[src/rtl/master_port_arb_if.sv]
// Serial master line plus controller handshake for master_port_arb.
// The arbiter connects through the slave modport; the master/controller side uses the master modport.
interface master_port_arb_if #(
    parameter int S_ID_WIDTH = 2
);
    logic                  port_in;
    logic                  port_out;
    logic [1:0]            cmd;
    logic                  req;
    logic [S_ID_WIDTH-1:0] id;
    logic [1:0]            com_state;
    logic                  done;
    logic                  split_pending;
    logic                  timeout;

    modport slave (
        input  port_in, cmd,
        output port_out, req, id, com_state, done, split_pending, timeout
    );

    modport master (
        output port_in, cmd,
        input  port_out, req, id, com_state, done, split_pending, timeout
    );
endinterface

[src/rtl/master_port_arb.sv]
// Per-master port arbiter: decodes a serial request frame, negotiates a grant with the
// bus controller, and relays grant, ACK, split and preempt signalling on the serial line.
module master_port_arb #(
    parameter int NO_SLAVES    = 3,
    parameter int S_ID_WIDTH   = $clog2(NO_SLAVES + 1),
    parameter int PREAMBLE_LEN = 3,
    parameter int ACK_TIMEOUT  = 16
) (
    input  logic clk,
    input  logic rst,
    master_port_arb_if.slave bus_io
);
    typedef enum logic [3:0] {
        S_IDLE, S_PREAMBLE, S_ID_SHIFT, S_WAIT_GRANT, S_SEND_GRANT,
        S_WAIT_ACK, S_COM, S_SEND_STOP, S_WAIT_DONE, S_OVER
    } state_t;

    localparam logic [1:0] CMD_CLEAR  = 2'b11;
    localparam logic [1:0] CMD_STOP_S = 2'b01;
    localparam logic [1:0] CMD_STOP_P = 2'b10;
    localparam logic [1:0] CS_END  = 2'b00;
    localparam logic [1:0] CS_NAK  = 2'b01;
    localparam logic [1:0] CS_WAIT = 2'b10;
    localparam logic [1:0] CS_COM  = 2'b11;
    localparam int CNT_W = $clog2(PREAMBLE_LEN + S_ID_WIDTH + 4);
    localparam int TMR_W = $clog2(ACK_TIMEOUT + 1);

    state_t                state_q, state_d;
    logic [CNT_W-1:0]      cnt_q, cnt_d;
    logic [TMR_W-1:0]      tmr_q, tmr_d;
    logic [2:0]            rx_q, rx_d;
    logic [2:0]            tx_q, tx_d;
    logic [S_ID_WIDTH-1:0] idsr_q, idsr_d;
    logic                  port_out_q, port_out_d;
    logic                  req_q, req_d;
    logic [S_ID_WIDTH-1:0] id_q, id_d;
    logic [1:0]            cs_q, cs_d;
    logic                  done_q, done_d;
    logic                  split_q, split_d;
    logic                  timeout_q, timeout_d;

    logic [CNT_W-1:0]      cnt_inc;
    logic [S_ID_WIDTH-1:0] id_shift;
    logic [2:0]            win;

    assign cnt_inc  = cnt_q + 1'b1;
    assign id_shift = S_ID_WIDTH'({idsr_q, bus_io.port_in});
    assign win      = {rx_q[1:0], bus_io.port_in};

    // port_out_d is computed for the state being entered, so the registered line
    // lines up with the state register; tx_q holds the bits still to be sent.
    always_comb begin
        state_d    = state_q;
        cnt_d      = cnt_q;
        tmr_d      = tmr_q;
        rx_d       = win;
        tx_d       = tx_q;
        idsr_d     = idsr_q;
        port_out_d = 1'b0;
        req_d      = req_q;
        id_d       = id_q;
        cs_d       = cs_q;
        done_d     = 1'b0;
        split_d    = split_q;
        timeout_d  = 1'b0;
        case (state_q)
            S_IDLE, S_PREAMBLE: begin
                if (bus_io.port_in) begin
                    if (cnt_inc == CNT_W'(PREAMBLE_LEN)) begin
                        state_d = S_ID_SHIFT;
                        cnt_d   = '0;
                    end else begin
                        state_d = S_PREAMBLE;
                        cnt_d   = cnt_inc;
                    end
                end else begin
                    state_d = S_IDLE;
                    cnt_d   = '0;
                end
            end
            S_ID_SHIFT: begin
                idsr_d = id_shift;
                if (cnt_q == CNT_W'(S_ID_WIDTH - 1)) begin
                    cnt_d = '0;
                    if (id_shift != '0 && int'(id_shift) <= NO_SLAVES) begin
                        id_d    = id_shift;
                        req_d   = 1'b1;
                        state_d = S_WAIT_GRANT;
                    end else begin
                        req_d   = 1'b0;
                        state_d = S_IDLE;
                    end
                end else begin
                    cnt_d = cnt_inc;
                end
            end
            S_WAIT_GRANT: begin
                if (bus_io.cmd == CMD_CLEAR) begin
                    req_d      = 1'b0;
                    state_d    = S_SEND_GRANT;
                    port_out_d = 1'b1;
                    tx_d       = {~split_q, 2'b00};
                    cnt_d      = '0;
                end
            end
            S_SEND_GRANT: begin
                if (cnt_q == CNT_W'(1)) begin
                    state_d = S_WAIT_ACK;
                    split_d = 1'b0;
                    cs_d    = CS_WAIT;
                    rx_d    = 3'b000;
                    tmr_d   = '0;
                    cnt_d   = '0;
                end else begin
                    port_out_d = tx_q[2];
                    tx_d       = {tx_q[1:0], 1'b0};
                    cnt_d      = cnt_inc;
                end
            end
            S_WAIT_ACK: begin
                if (win == 3'b101) begin
                    state_d    = S_COM;
                    cs_d       = CS_COM;
                    port_out_d = 1'b1;
                    // Preset to 1s so the end-of-frame 01 needs a real 0 from the master.
                    rx_d       = 3'b111;
                end else if (win == 3'b110) begin
                    state_d = S_OVER;
                    cs_d    = CS_NAK;
                end else if (tmr_q == TMR_W'(ACK_TIMEOUT - 1)) begin
                    state_d   = S_OVER;
                    cs_d      = CS_NAK;
                    timeout_d = 1'b1;
                end else begin
                    tmr_d = tmr_q + 1'b1;
                end
            end
            S_COM: begin
                if (win[1:0] == 2'b01) begin
                    state_d = S_OVER;
                    cs_d    = CS_END;
                end else if (bus_io.cmd == CMD_STOP_S) begin
                    split_d = 1'b1;
                    tx_d    = 3'b100;
                    state_d = S_SEND_STOP;
                    cnt_d   = '0;
                end else if (bus_io.cmd == CMD_STOP_P) begin
                    tx_d    = 3'b000;
                    state_d = S_SEND_STOP;
                    cnt_d   = '0;
                end else begin
                    port_out_d = 1'b1;
                end
            end
            S_SEND_STOP: begin
                if (cnt_q == CNT_W'(3)) begin
                    state_d = S_WAIT_DONE;
                    rx_d    = 3'b111;
                    cnt_d   = '0;
                end else begin
                    port_out_d = tx_q[2];
                    tx_d       = {tx_q[1:0], 1'b0};
                    cnt_d      = cnt_inc;
                end
            end
            S_WAIT_DONE: begin
                if (win == 3'b010) begin
                    done_d  = 1'b1;
                    req_d   = 1'b1;
                    state_d = S_WAIT_GRANT;
                end
            end
            S_OVER: begin
                state_d = S_IDLE;
                cs_d    = CS_END;
                split_d = 1'b0;
                id_d    = '0;
                cnt_d   = '0;
            end
            default: state_d = S_IDLE;
        endcase
    end

    always_ff @(posedge clk or posedge rst) begin
        if (rst) begin
            state_q    <= S_IDLE;
            cnt_q      <= '0;
            tmr_q      <= '0;
            rx_q       <= '0;
            tx_q       <= '0;
            idsr_q     <= '0;
            port_out_q <= 1'b0;
            req_q      <= 1'b0;
            id_q       <= '0;
            cs_q       <= CS_END;
            done_q     <= 1'b0;
            split_q    <= 1'b0;
            timeout_q  <= 1'b0;
        end else begin
            state_q    <= state_d;
            cnt_q      <= cnt_d;
            tmr_q      <= tmr_d;
            rx_q       <= rx_d;
            tx_q       <= tx_d;
            idsr_q     <= idsr_d;
            port_out_q <= port_out_d;
            req_q      <= req_d;
            id_q       <= id_d;
            cs_q       <= cs_d;
            done_q     <= done_d;
            split_q    <= split_d;
            timeout_q  <= timeout_d;
        end
    end

    assign bus_io.port_out      = port_out_q;
    assign bus_io.req           = req_q;
    assign bus_io.id            = id_q;
    assign bus_io.com_state     = cs_q;
    assign bus_io.done          = done_q;
    assign bus_io.split_pending = split_q;
    assign bus_io.timeout       = timeout_q;
endmodule

[src/flat_wrapper.sv]
// flat-port wrapper written by rule: the top's interface ports become plain ports
module master_port_arb_flat 
#(
    parameter int NO_SLAVES    = 3,
    parameter int S_ID_WIDTH   = $clog2(NO_SLAVES + 1),
    parameter int PREAMBLE_LEN = 3,
    parameter int ACK_TIMEOUT  = 16
)
  (clk, rst, bus_io_port_in, bus_io_cmd, bus_io_port_out, bus_io_req, bus_io_id, bus_io_com_state, bus_io_done, bus_io_split_pending, bus_io_timeout);
  master_port_arb_if #(.S_ID_WIDTH(S_ID_WIDTH)) bus_io_i ();
  input  logic clk;
  input  logic rst;
  input wire logic [$bits(bus_io_i.port_in)-1:0] bus_io_port_in;
  input wire logic [$bits(bus_io_i.cmd)-1:0] bus_io_cmd;
  output wire logic [$bits(bus_io_i.port_out)-1:0] bus_io_port_out;
  output wire logic [$bits(bus_io_i.req)-1:0] bus_io_req;
  output wire logic [$bits(bus_io_i.id)-1:0] bus_io_id;
  output wire logic [$bits(bus_io_i.com_state)-1:0] bus_io_com_state;
  output wire logic [$bits(bus_io_i.done)-1:0] bus_io_done;
  output wire logic [$bits(bus_io_i.split_pending)-1:0] bus_io_split_pending;
  output wire logic [$bits(bus_io_i.timeout)-1:0] bus_io_timeout;
  assign bus_io_i.port_in = bus_io_port_in;
  assign bus_io_i.cmd = bus_io_cmd;
  assign bus_io_port_out = bus_io_i.port_out;
  assign bus_io_req = bus_io_i.req;
  assign bus_io_id = bus_io_i.id;
  assign bus_io_com_state = bus_io_i.com_state;
  assign bus_io_done = bus_io_i.done;
  assign bus_io_split_pending = bus_io_i.split_pending;
  assign bus_io_timeout = bus_io_i.timeout;
  master_port_arb #(.NO_SLAVES(NO_SLAVES), .S_ID_WIDTH(S_ID_WIDTH), .PREAMBLE_LEN(PREAMBLE_LEN), .ACK_TIMEOUT(ACK_TIMEOUT)) u_core (.clk(clk), .rst(rst), .bus_io(bus_io_i));
endmodule
[config.mk]
export PLATFORM = asap7
export DESIGN_NAME = master_port_arb_flat
export DESIGN_NICKNAME = d
export VERILOG_FILES = /design/src/rtl/master_port_arb_if.sv /design/src/rtl/master_port_arb.sv /design/src/flat_wrapper.sv
export SDC_FILE = /design/constraint.sdc
export NUM_CORES = 1
export LEC_CHECK = 0
export BUFFER_PORTS_ARGS = -buffer_cell BUFx3_ASAP7_75t_R
export CORE_UTILIZATION = 57
export CORNER = BC
export CTS_CLUSTER_DIAMETER = 10
export CTS_CLUSTER_SIZE = 20
export DETAILED_ROUTE_END_ITERATION = 7
export GPL_ROUTABILITY_DRIVEN = 0
export PLACE_DENSITY = 0.76
export SYNTH_ARGS = -nofsm -noshare
export SYNTH_HDL_FRONTEND = slang
export SYNTH_SLANG_ARGS = --single-unit
[constraint.sdc]
# times in ps, capacitances in fF
create_clock -name clk -period 260 [get_ports clk]
set_input_delay 65 -clock clk [delete_from_list [all_inputs] [get_ports clk]]
set_output_delay 65 -clock clk [all_outputs]
set_load 0.5 [all_outputs]
Yosys cells after proc, flatten, opt, wreduce, memory -nomap -nowiden
Cells that the tools add are included.
{"block": "word_totals", "in_bits": 5, "output_inout_bits": 9, "ff_bits": 28, "wordCells": 144}
{"block": "classes", "eq_ne": 37, "mux": 72, "reduce_logical": 19, "add_sub_neg": 2, "bitwise_logic": 1}
{"operator": "$mux 4", "count": 19}
{"operator": "$pmux 4 s8", "count": 1}
{"operator": "$mux 2", "count": 13}
{"operator": "$pmux 4 s6", "count": 1}
{"operator": "$mux 1", "count": 20}
{"operator": "$mux 5", "count": 4}
{"operator": "$mux 3", "count": 6}
{"operator": "$eq 4x2->1 const B", "count": 4}
{"operator": "$eq 4x3->1 const B", "count": 4}
{"operator": "$ne 2x1->1 const B", "count": 8}
{"operator": "$reduce_and 4->1", "count": 4}
{"operator": "$ne 2x2->1 const B", "count": 6}
{"operator": "$pmux 3 s4", "count": 1}
{"operator": "$pmux 5 s2", "count": 1}
{"operator": "$eq 4x1->1 const B", "count": 2}
{"operator": "$eq 4x4->1 const B", "count": 2}
{"operator": "$ne 4x1->1 const B", "count": 2}
{"operator": "$pmux 2 s4", "count": 1}
{"operator": "$reduce_bool 4->1", "count": 2}
{"operator": "$reduce_and 7->1", "count": 1}
{"operator": "$eq 3x3->1 const B", "count": 2}
{"operator": "$pmux 1 s3", "count": 2}
{"operator": "$pmux 2 s3", "count": 1}
{"operator": "$reduce_and 6->1", "count": 1}
{"operator": "other kinds (17)", "count": 23}

Depth between registers and ports, before layout
Gate-level depths: netlist of the first run.
{"block": "logic_depth", "ltp_word": 5, "depth_mapped": 7, "ltp_nobuf": 6}

Worst setup path after synthesis of the first run
No wires, ideal clock.
{"block": "synth_path", "path_kind": "input -> register", "from": "input bus_io_port_in", "to": "register u_core.state_q[3]", "arrival_ps": 201.2, "required_ps": 245.4, "stages": 7, "n_path_buf": 1, "path_slack_ps": 44.2, "path_cell_list": "BUFx3 NAND2x1 AND4x1 AO222x2 OR3x2 NAND2x1 OA21x2"}
{"block": "synth_via", "elab_chain_cells": 4, "elab_cells_between_ends": 12}
{"item": "start, declared", "line_no": "flat_wrapper.sv:13", "source": "input wire logic [$bits(bus_io_i.port_in)-1:0] bus_io_port_in;"}
{"item": "$eq 3x3->1", "line_no": "master_port_arb.sv:127", "source": "end else if (win == 3'b110) begin"}
{"item": "$mux 4", "line_no": "master_port_arb.sv:127"}
{"item": "$mux 4", "line_no": "master_port_arb.sv:121", "source": "if (win == 3'b101) begin"}
{"item": "$pmux 4 s8", "line_no": "master_port_arb.sv:66", "source": "case (state_q)"}
{"item": "end signal, assigned", "line_no": "master_port_arb.sv:200", "source": "state_q <= state_d;"}
{"item": "end, declared", "line_no": "master_port_arb.sv:28", "source": "state_t state_q, state_d;"}
Parallel ways exist; a longest one is shown, timed or not.
A chain may end at the register's enable or synchronous reset.

Worst setup path after layout of the first run
{"block": "layout_path", "from": "register u_core.state_q[2]", "to": "register u_core.cs_q[1], in the netlist u_core.bus_io.com_state[1]"}
{"block": "layout_via", "elab_chain_cells": 3, "elab_cells_between_ends": 10}
{"item": "$eq 4x3->1 or $eq 4x4->1 (tied branches)", "line_no": "master_port_arb.sv:66"}
{"item": "$ne 4x1->1 (no line) (tied with other cells)"}
{"item": "$reduce_and 4->1 (no line)"}
{"item": "end signal, assigned", "line_no": "master_port_arb.sv:209", "source": "cs_q <= cs_d;"}
{"item": "end, declared", "line_no": "master_port_arb.sv:37", "source": "logic [1:0] cs_q, cs_d;"}
Parallel ways exist; a longest one is shown, timed or not.

==> results.cfg, run 1 <==
[run_status]
status = finished, final reports clean

[setup_path]
startpoint_type = flip-flop
critical_path.max_fanout = 9
critPathRequiredTime_ps = 286
critPathKind = reg -> reg
critPathMaxStageDelay_ps = 71
worstPathArrival_ps = 263
crit_slowest_cell = DFFASRHQNx1
crit_path_cell_trace = INVx3, AND4x2, AND4x1, AOI211x1, NOR2x1, AO21x1
critPathCaptureType = flip-flop

[detailed_routing]
drc = 0
finalWirelength_um = 519
via_per_inst = 6.910
route.detailed.wl_per_inst_um = 1.663
ant_nets = 0
drtIter0Drc = 68
vias = 2156
firstDrtPassIters = 5

[synthesis]
synth_cell_types = 40
syn_avg_cell_area_um2 = 0.1264
ys_ff_latch = 26
synth_top_cell_area_share_pct = 34.97
synth.most_common_cell = INVx1
yosysTopAreaCell = DFFASRHQNx1
async_flop_share_pct = 100.0
ys_seq_area_share_pct = 34.97
synth_commonest_cells = INVx1, DFFASRHQNx1, AO21x1
ys.flop_type = DFFASRHQNx1
syn_area_um2 = 28.18
syn-instance-count = 223
synth_area_leaders = DFFASRHQNx1, AO21x1, NOR2x1
ys_warn_count = 1

[floorplan]
die_h_um = 9.031
io_pins = 14
die-width_um = 9.031
initial_core_util_pct = 59.94
die-area_um2 = 81.56
num_rows = 25
core_area_um2 = 47.02

[layout]
layout.nets = 268
fin_util_pct = 67.16
final_area_um2 = 31.58
diodes = 0
syn_to_final_growth_pct = 12.05
drive_above_1_share_pct = 26.72

[timing]
finalSetupViolCount = 0
drv_slew = 0
fin_skew_ps = 3.520
fin_crit_sh_pct = 91.00
fin_tns_setup_ps = 0
rsz0062_at_grt = false
tightest_slew_ps = 161.6
clock.fmax_ghz = 4.226
max_slew_margin_pct = 49.49
fin_crit_ps = 236.6
hold_violations = 0

[clocking]
cts-root-buf = BUFx2
insertion_delay_ps = 38
cts_resized = 0
cts_tree = done
clk_pin_slew_ps = 34
h-tree-depth = 1
clock_sinks = 26
ctsHoldBuffers = 0
numCtsBuffers = 3
cts_setup_buffers = 0
cts.path.max_buffers = 2

[flow_run]
maxCapViolations = 0

[grt]
grt_max_degree = 27
overflow = 0
grt_pass1_wl_um = 878
gr-usage-all-layers_pct = 8.532
grt_pass1_vias = 1952

[power_and_ir_drop]
power_density_nw_per_um2 = 29050
ir_worst_vdd_v = 0.005484
p_leak_nw = 16.96

[worst_hold_path]
hp-class = reg -> reg

[placement]
dpl_cell_area_um2 = 31.29
hpwl_um = 403.3
port_buffers = 13
through the flow:
stage / power, W / cells / worst slack, ps / hold WS (ps)
2_1_floorplan: 0.0007865 / 248 / 44.15 / 38.04
3_3_place_gp: 0.0008497 / 308 / 25.72 / 40.71
3_5_place_dp: 0.0008507 / 308 / 22.64 / 41.41
4_1_cts: 0.0009158 / 312 / 25.57 / 41.71
5_1_grt: 0.0009523 / 312 / 17.09 / 43.16
6_report: 0.0009175 / 312 / 23.39 / 40.94
final timing paths:
kind,cells after the start,start,to,slack (ps)
max,6,u_core.state_q[2],u_core.bus_io.com_state[1],23
min,1,u_core.tx_q[2],u_core.tx_q[2],41
max reg2reg,6,u_core.state_q[2],u_core.bus_io.com_state[1],23
min reg2reg,1,u_core.tx_q[2],u_core.tx_q[2],41
max in group asynchronous,2,rst,u_core.idsr_q[0],170
min in group asynchronous,2,rst,u_core.bus_io.req,58
cells by family after synthesis:
kind of cell	Yosys count	synth area share (%)
buffers and inverters	42	9.571
XOR/XNOR	1	0.5691
AO/OA/AOI/OAI	55	21.68
AND/OR/NAND/NOR	98	33.06
flip-flops	26	34.97
other	1	0.1552
critical path: cells and delay by family (launching register included):
family	cells	cell delay [ps]
simple gates	3	91
buf+inv	1	21
flops	1	71
compound gates	2	40
cells in the final DEF (no fill, tap or decap), drive strengths merged, types with 3 or more instances in the layout:
cell / synthesis / routed
AO32: 3 / 3
DFFASRHQN: 26 / 26
AND3: 14 / 14
TIEHI: 1 / 26
NOR2: 17 / 17
NAND2: 15 / 15
INV: 32 / 33
OR2: 8 / 8
BUF: 10 / 23
AND2: 5 / 5
OA211: 3 / 3
AO21: 19 / 19
OA21: 12 / 12
AOI21: 8 / 8
OR4: 7 / 7
OR3: 13 / 13
AND4: 14 / 14
flip-flops by register name, summed over array words and instances, names as in the netlist:
register,flops
u_core.tmr_q,5
u_core.cnt_q,4
u_core.state_q,4
u_core.bus_io.com_state,2
u_core.bus_io.id,2
u_core.rx_q,2
u_core.bus_io.done,1
u_core.bus_io.port_out,1
u_core.bus_io.req,1
u_core.bus_io.split_pending,1
u_core.bus_io.timeout,1
u_core.idsr_q,1
u_core.tx_q,1
power breakdown:
group          internal, W  switching (W)
combinational     0.000281       0.000299
clock            0.0000182      0.0000475
sequential        0.000202      0.0000697
layer usage:
metal  track usage, %  part of all wire, %  routed length [um]  vias up
M1                  -                    -                   -      834
M2              19.82                   36                 185     1166
M3              17.74                   51                 266      143
M4              1.563                   10                  53       13
M5              2.181                  2.7                  14        0
M6                  0                    0                   0        0
M7                  0                    0                   0        -
area by class of cell:
cell class,instances,area [um2]
Multi-Input combinational cell,154,15.59
Fill cell,274,15.44
Sequential cell,26,9.856
Timing Repair Buffer,20,1.750
Inverter,32,1.502
Tap cell,50,1.458
Tie cell,26,1.137
Clock buffer,3,0.2187
Clock inverter,1,0.07290
Power figures use the tool's default switching activity.
==> inputs of run 2 (changes only) <==
==> constraint.sdc (replaced) <==
# times in ps, capacitances in fF
create_clock -name clk -period 235 [get_ports clk]
set_input_delay 58.75 -clock clk [delete_from_list [all_inputs] [get_ports clk]]
set_output_delay 58.75 -clock clk [all_outputs]
set_load 0.5 [all_outputs]
==> results.cfg, run 2 (same netlist as run 1, synthesis figures left out) <==
[run_status]
status = finished, final reports clean

[timing]
tightest_slew_ps = 79.99
fin_tns_setup_ps = 0
fin_skew_ps = 3.662
max_slew_margin_pct = 75.00
drv_slew = 0
fin_crit_ps = 227.6
setup_slack_ps = 7.404
rsz0062_at_grt = false
finalSetupViolCount = 0
fin_crit_sh_pct = 96.85
hold-worst-slack_ps = 30.38
clock.fmax_ghz = 4.394
hold_violations = 0

[layout]
seq_area_um2 = 9.856
syn_to_final_growth_pct = 13.76
layout_common_cells = INVx1, DFFASRHQNx1, TIEHIx1
reg_top3 = u_core.tmr_q x5, u_core.cnt_q x4, u_core.state_q x4
fill_cells = 287
layout.nets = 272
largest_reg_flops = 5
drive_above_1_share_pct = 28.20
regMostFlops = u_core.tmr_q
diodes = 0
multiInputGateArea_um2 = 15.60
fin_util_pct = 68.19
final_common_cell = INVx1

[clocking]
clock_sinks = 26
numCtsBuffers = 3
cts_tree = done
h-tree-depth = 1
clk_pin_slew_ps = 34
cts.path.max_buffers = 2
cts-root-buf = BUFx2
insertion_delay_ps = 39

[power_and_ir_drop]
p_int_w = 0.0005744
p_clk_share_pct = 7.1
seqPwrFrac_pct = 26.5
power_density_nw_per_um2 = 32690
power_switching_share_pct = 45.19
ir_worst_vdd_v = 0.007223
switchingPower_w = 0.0004736
pwr-share-comb_pct = 66.4
p_leak_nw = 17.48
power_w = 0.001048

[detailed_routing]
wl_m2_um = 197
wl_m4_um = 61
via_per_inst = 6.965
drc = 0
finalWirelength_um = 561
dr_wl_m3_um = 285
firstDrtPassIters = 4
drtIter0Drc = 65
ant_nets = 0
vias = 2201
route.detailed.wl_per_inst_um = 1.775

[flow_run]
maxCapViolations = 0

[floorplan]
die-area_um2 = 81.56
num_rows = 25
io_pins = 14
die-width_um = 9.031
die_h_um = 9.031
initial_core_util_pct = 59.94
core_area_um2 = 47.02

[grt]
grtUsagem3_pct = 19.18
use_m2_pct = 21.06
grt-busiest-layer = M2
grt_max_degree = 16
gr-usage-all-layers_pct = 9.157
grt_pass1_wl_um = 923
use_m4_pct = 1.667
grt_pass1_vias = 1984
overflow = 0

[setup_path]
critPathKind = reg -> reg
critical_path.max_fanout = 8
critPathCaptureType = flip-flop
startpoint_type = flip-flop
worstPathArrival_ps = 258
critPathRequiredTime_ps = 265

[placement]
port_buffers = 13
dp_slack_ps = 2.091
hpwl_um = 441.7

[worst_hold_path]
hp-class = in -> async
-- run 2: per-stage QoR --
stage / std cells / instance area (um2)
6_report: 316 / 32.06
3_3_place_gp: 311 / 31.61
5_1_grt: 316 / 32.06
3_5_place_dp: 311 / 31.61
2_1_floorplan: 248 / 29.28
4_1_cts: 315 / 31.92
-- run 2: cell type report --
type,instances,share of cell area (%)
clock buffer,3,0.6821
inverter,32,4.684
multi-input combinational,154,48.66
timing repair buffer,24,6.912
sequential,26,30.74
clock inverter,1,0.2274
tap,50,4.548
tie,26,3.547
-- run 2: metal layers --
metal,share of wire [%],up-vias
M4,11,20
M1,-,842
M5,2.9,0
M3,51,156
M7,0,-
M6,0,0
M2,35,1183
-- run 2: final timing paths --
kind / start / to / slack, ps / cells after the start
min in group clk: bus_io_port_in / u_core.rx_q[0] / 40 / 2
hold / removal: rst / u_core.idsr_q[0] / 30 / 2
setup / recovery: u_core.state_q[3] / u_core.state_q[3] / 7 / 6
hold reg to reg: u_core.tx_q[2] / u_core.tx_q[2] / 41 / 1
max in group asynchronous: rst / u_core.tx_q[2] / 147 / 3
setup reg to reg: u_core.state_q[3] / u_core.state_q[3] / 7 / 6
-- run 2: critical path: stages (launching register included) --
cell and delay, ps:
DFFASRHQNx1 61, BUFx3 24, AND4x1 31, AO222x2 41, OR3x2 32, NAND2x1 10
OA21x2 16
-- run 2: power groups by stage --
stage / clock network (W) / registers [W] / logic, W
after floorplan: 0 / 0.000275 / 0.000595
after global placement: 0 / 0.000289 / 0.000671
after detailed placement: 0 / 0.000289 / 0.000674
after CTS: 0.0000746 / 0.000284 / 0.000676
after global routing: 0.0000777 / 0.000281 / 0.000723
final: 0.0000741 / 0.000278 / 0.000696
-- run 2: what timing repair did --
action,4_1_cts,5_1_grt
resized for setup,1,0
setup buffers,0,1
setup endpoints to repair,2,1
hold buffers,0,0
==> inputs of run 3 (changes only) <==
--- a/config.mk
+++ b/config.mk
@@ -6,8 +6,10 @@
 export NUM_CORES = 1
 export LEC_CHECK = 0
 export BUFFER_PORTS_ARGS = -buffer_cell BUFx3_ASAP7_75t_R
+export CORE_ASPECT_RATIO = 0.9
 export CORE_UTILIZATION = 57
 export CORNER = BC
+export CTS_BUF_LIST = BUFx8_ASAP7_75t_R BUFx16f_ASAP7_75t_R
 export CTS_CLUSTER_DIAMETER = 10
 export CTS_CLUSTER_SIZE = 20
 export DETAILED_ROUTE_END_ITERATION = 7
==> results.cfg, run 3 (same netlist as run 1, synthesis figures left out) <==
[run_status]
status = finished, final reports clean

[timing]
clock.fmax_ghz = 4.332
hold_violations = 0
finalSetupViolCount = 0
fin_tns_setup_ps = 0
max_slew_margin_pct = 76.57
fin_crit_ps = 230.9
fin_crit_sh_pct = 98.24
tightest_slew_ps = 74.99
rsz0062_at_grt = false
drv_slew = 0
fin_skew_ps = 2.048

[placement]
hpwl_um = 415.8
place_inst = 310
port_buffers = 13

[clocking]
cts_resized = 0
cts-root-buf = BUFx8
cts_setup_buffers = 0
clk_pin_slew_ps = 14
cts.path.max_buffers = 2
h-tree-depth = 1
cts_tree = done
insertion_delay_ps = 36
ctsHoldBuffers = 0
clock_sinks = 26
numCtsBuffers = 3

[detailed_routing]
drc = 0
via_per_inst = 6.879
firstDrtPassIters = 3
finalWirelength_um = 532
drtIter0Drc = 27
route.detailed.wl_per_inst_um = 1.694
ant_nets = 0
vias = 2160

[layout]
syn_to_final_growth_pct = 14.59
regMostFlops = u_core.tmr_q
layout_common_cells = INVx1, DFFASRHQNx1, TIEHIx1
drive_above_1_share_pct = 27.82
final_common_cell = INVx1
reg_top3 = u_core.tmr_q x5, u_core.cnt_q x4, u_core.state_q x4
final_cell_count_no_fill = 314
diodes = 0
layout.nets = 272
largest_reg_flops = 5

[floorplan]
core_area_um2 = 47.59
die_h_um = 8.671
num_rows = 24
io_pins = 14
die-width_um = 9.412
initial_core_util_pct = 59.22
die-area_um2 = 81.61

[setup_path]
critical_path.max_fanout = 10
critPathRequiredTime_ps = 257
startpoint_type = flip-flop
critPathCaptureType = flip-flop
worstPathArrival_ps = 253
critPathKind = reg -> reg

[grt]
grt_max_degree = 16
grt_pass1_wl_um = 884
grt_pass1_vias = 1957
overflow = 0
gr-usage-all-layers_pct = 8.314

[worst_hold_path]
hp-class = in -> async

[flow_run]
maxCapViolations = 0

[power_and_ir_drop]
p_leak_nw = 17.81
power_density_nw_per_um2 = 33250
ir_worst_vdd_v = 0.007291
run 3: layout make-up:
type | instances | area [um2]
Clock buffer | 3 | 0.5249
Clock inverter | 1 | 0.07290
Fill cell | 276 | 15.29
Inverter | 32 | 1.502
Multi-Input combinational cell | 154 | 15.59
Sequential cell | 26 | 9.856
Tap cell | 48 | 1.400
Tie cell | 26 | 1.137
Timing Repair Buffer | 24 | 2.216
run 3: routing by layer:
layer	global-route usage [%]	wire length (um)	vias to the layer above	share of wire [%]
M1	-	-	842	-
M2	19.69	198	1146	37
M3	16.72	271	161	51
M4	2.014	54	11	10
M5	1.873	8	0	1.5
M6	0	0	0	0
M7	0	0	-	0
run 3: power by group:
| group | switching (W) | internal (W) | leakage (nW) | total (W) |
|---|---|---|---|---|
| clock network | 0.0000555 | 0.0000604 | 0.506 | 0.000116 |
| logic | 0.000351 | 0.000322 | 14.4 | 0.000673 |
| registers | 0.0000603 | 0.000225 | 2.85 | 0.000285 |
run 3: path summary, 6_finish.rpt:
| path | start | slack (ps) | cells past startpoint | to |
|---|---|---|---|---|
| worst max register to register | u_core.state_q[1] | 4 | 6 | u_core.cnt_q[2] |
| max in group asynchronous | rst | 148 | 3 | u_core.tmr_q[3] |
| worst min-delay path | rst | 36 | 2 | u_core.bus_io.req |
| worst max-delay path | u_core.state_q[1] | 4 | 6 | u_core.cnt_q[2] |
| worst min register to register | u_core.tx_q[2] | 40 | 1 | u_core.tx_q[2] |
| min in group clk | bus_io_port_in | 39 | 2 | u_core.rx_q[0] |
run 3: worst max-delay path: stages (launching register included):
cell,delay (ps)
DFFASRHQNx1,67
BUFx3,31
OR4x1,35
AO32x1,25
OA22x2,25
OR2x2,20
NAND3x1,12
run 3: stage by stage:
stage                     hold slack [ps]  area [um2]  setup WS [ps]  total power [W]  util (%)
after CTS                           37.23       32.29          6.572         0.001070     67.86
final                               35.98       32.29          4.141         0.001074     67.86
after floorplan                     38.04       29.28          25.40        0.0008702         -
after global placement              39.53       31.70          9.195        0.0009505     66.61
after detailed placement            39.50       31.70          8.127        0.0009547     66.61
after global routing                37.52       32.29         0.9239         0.001111     67.86
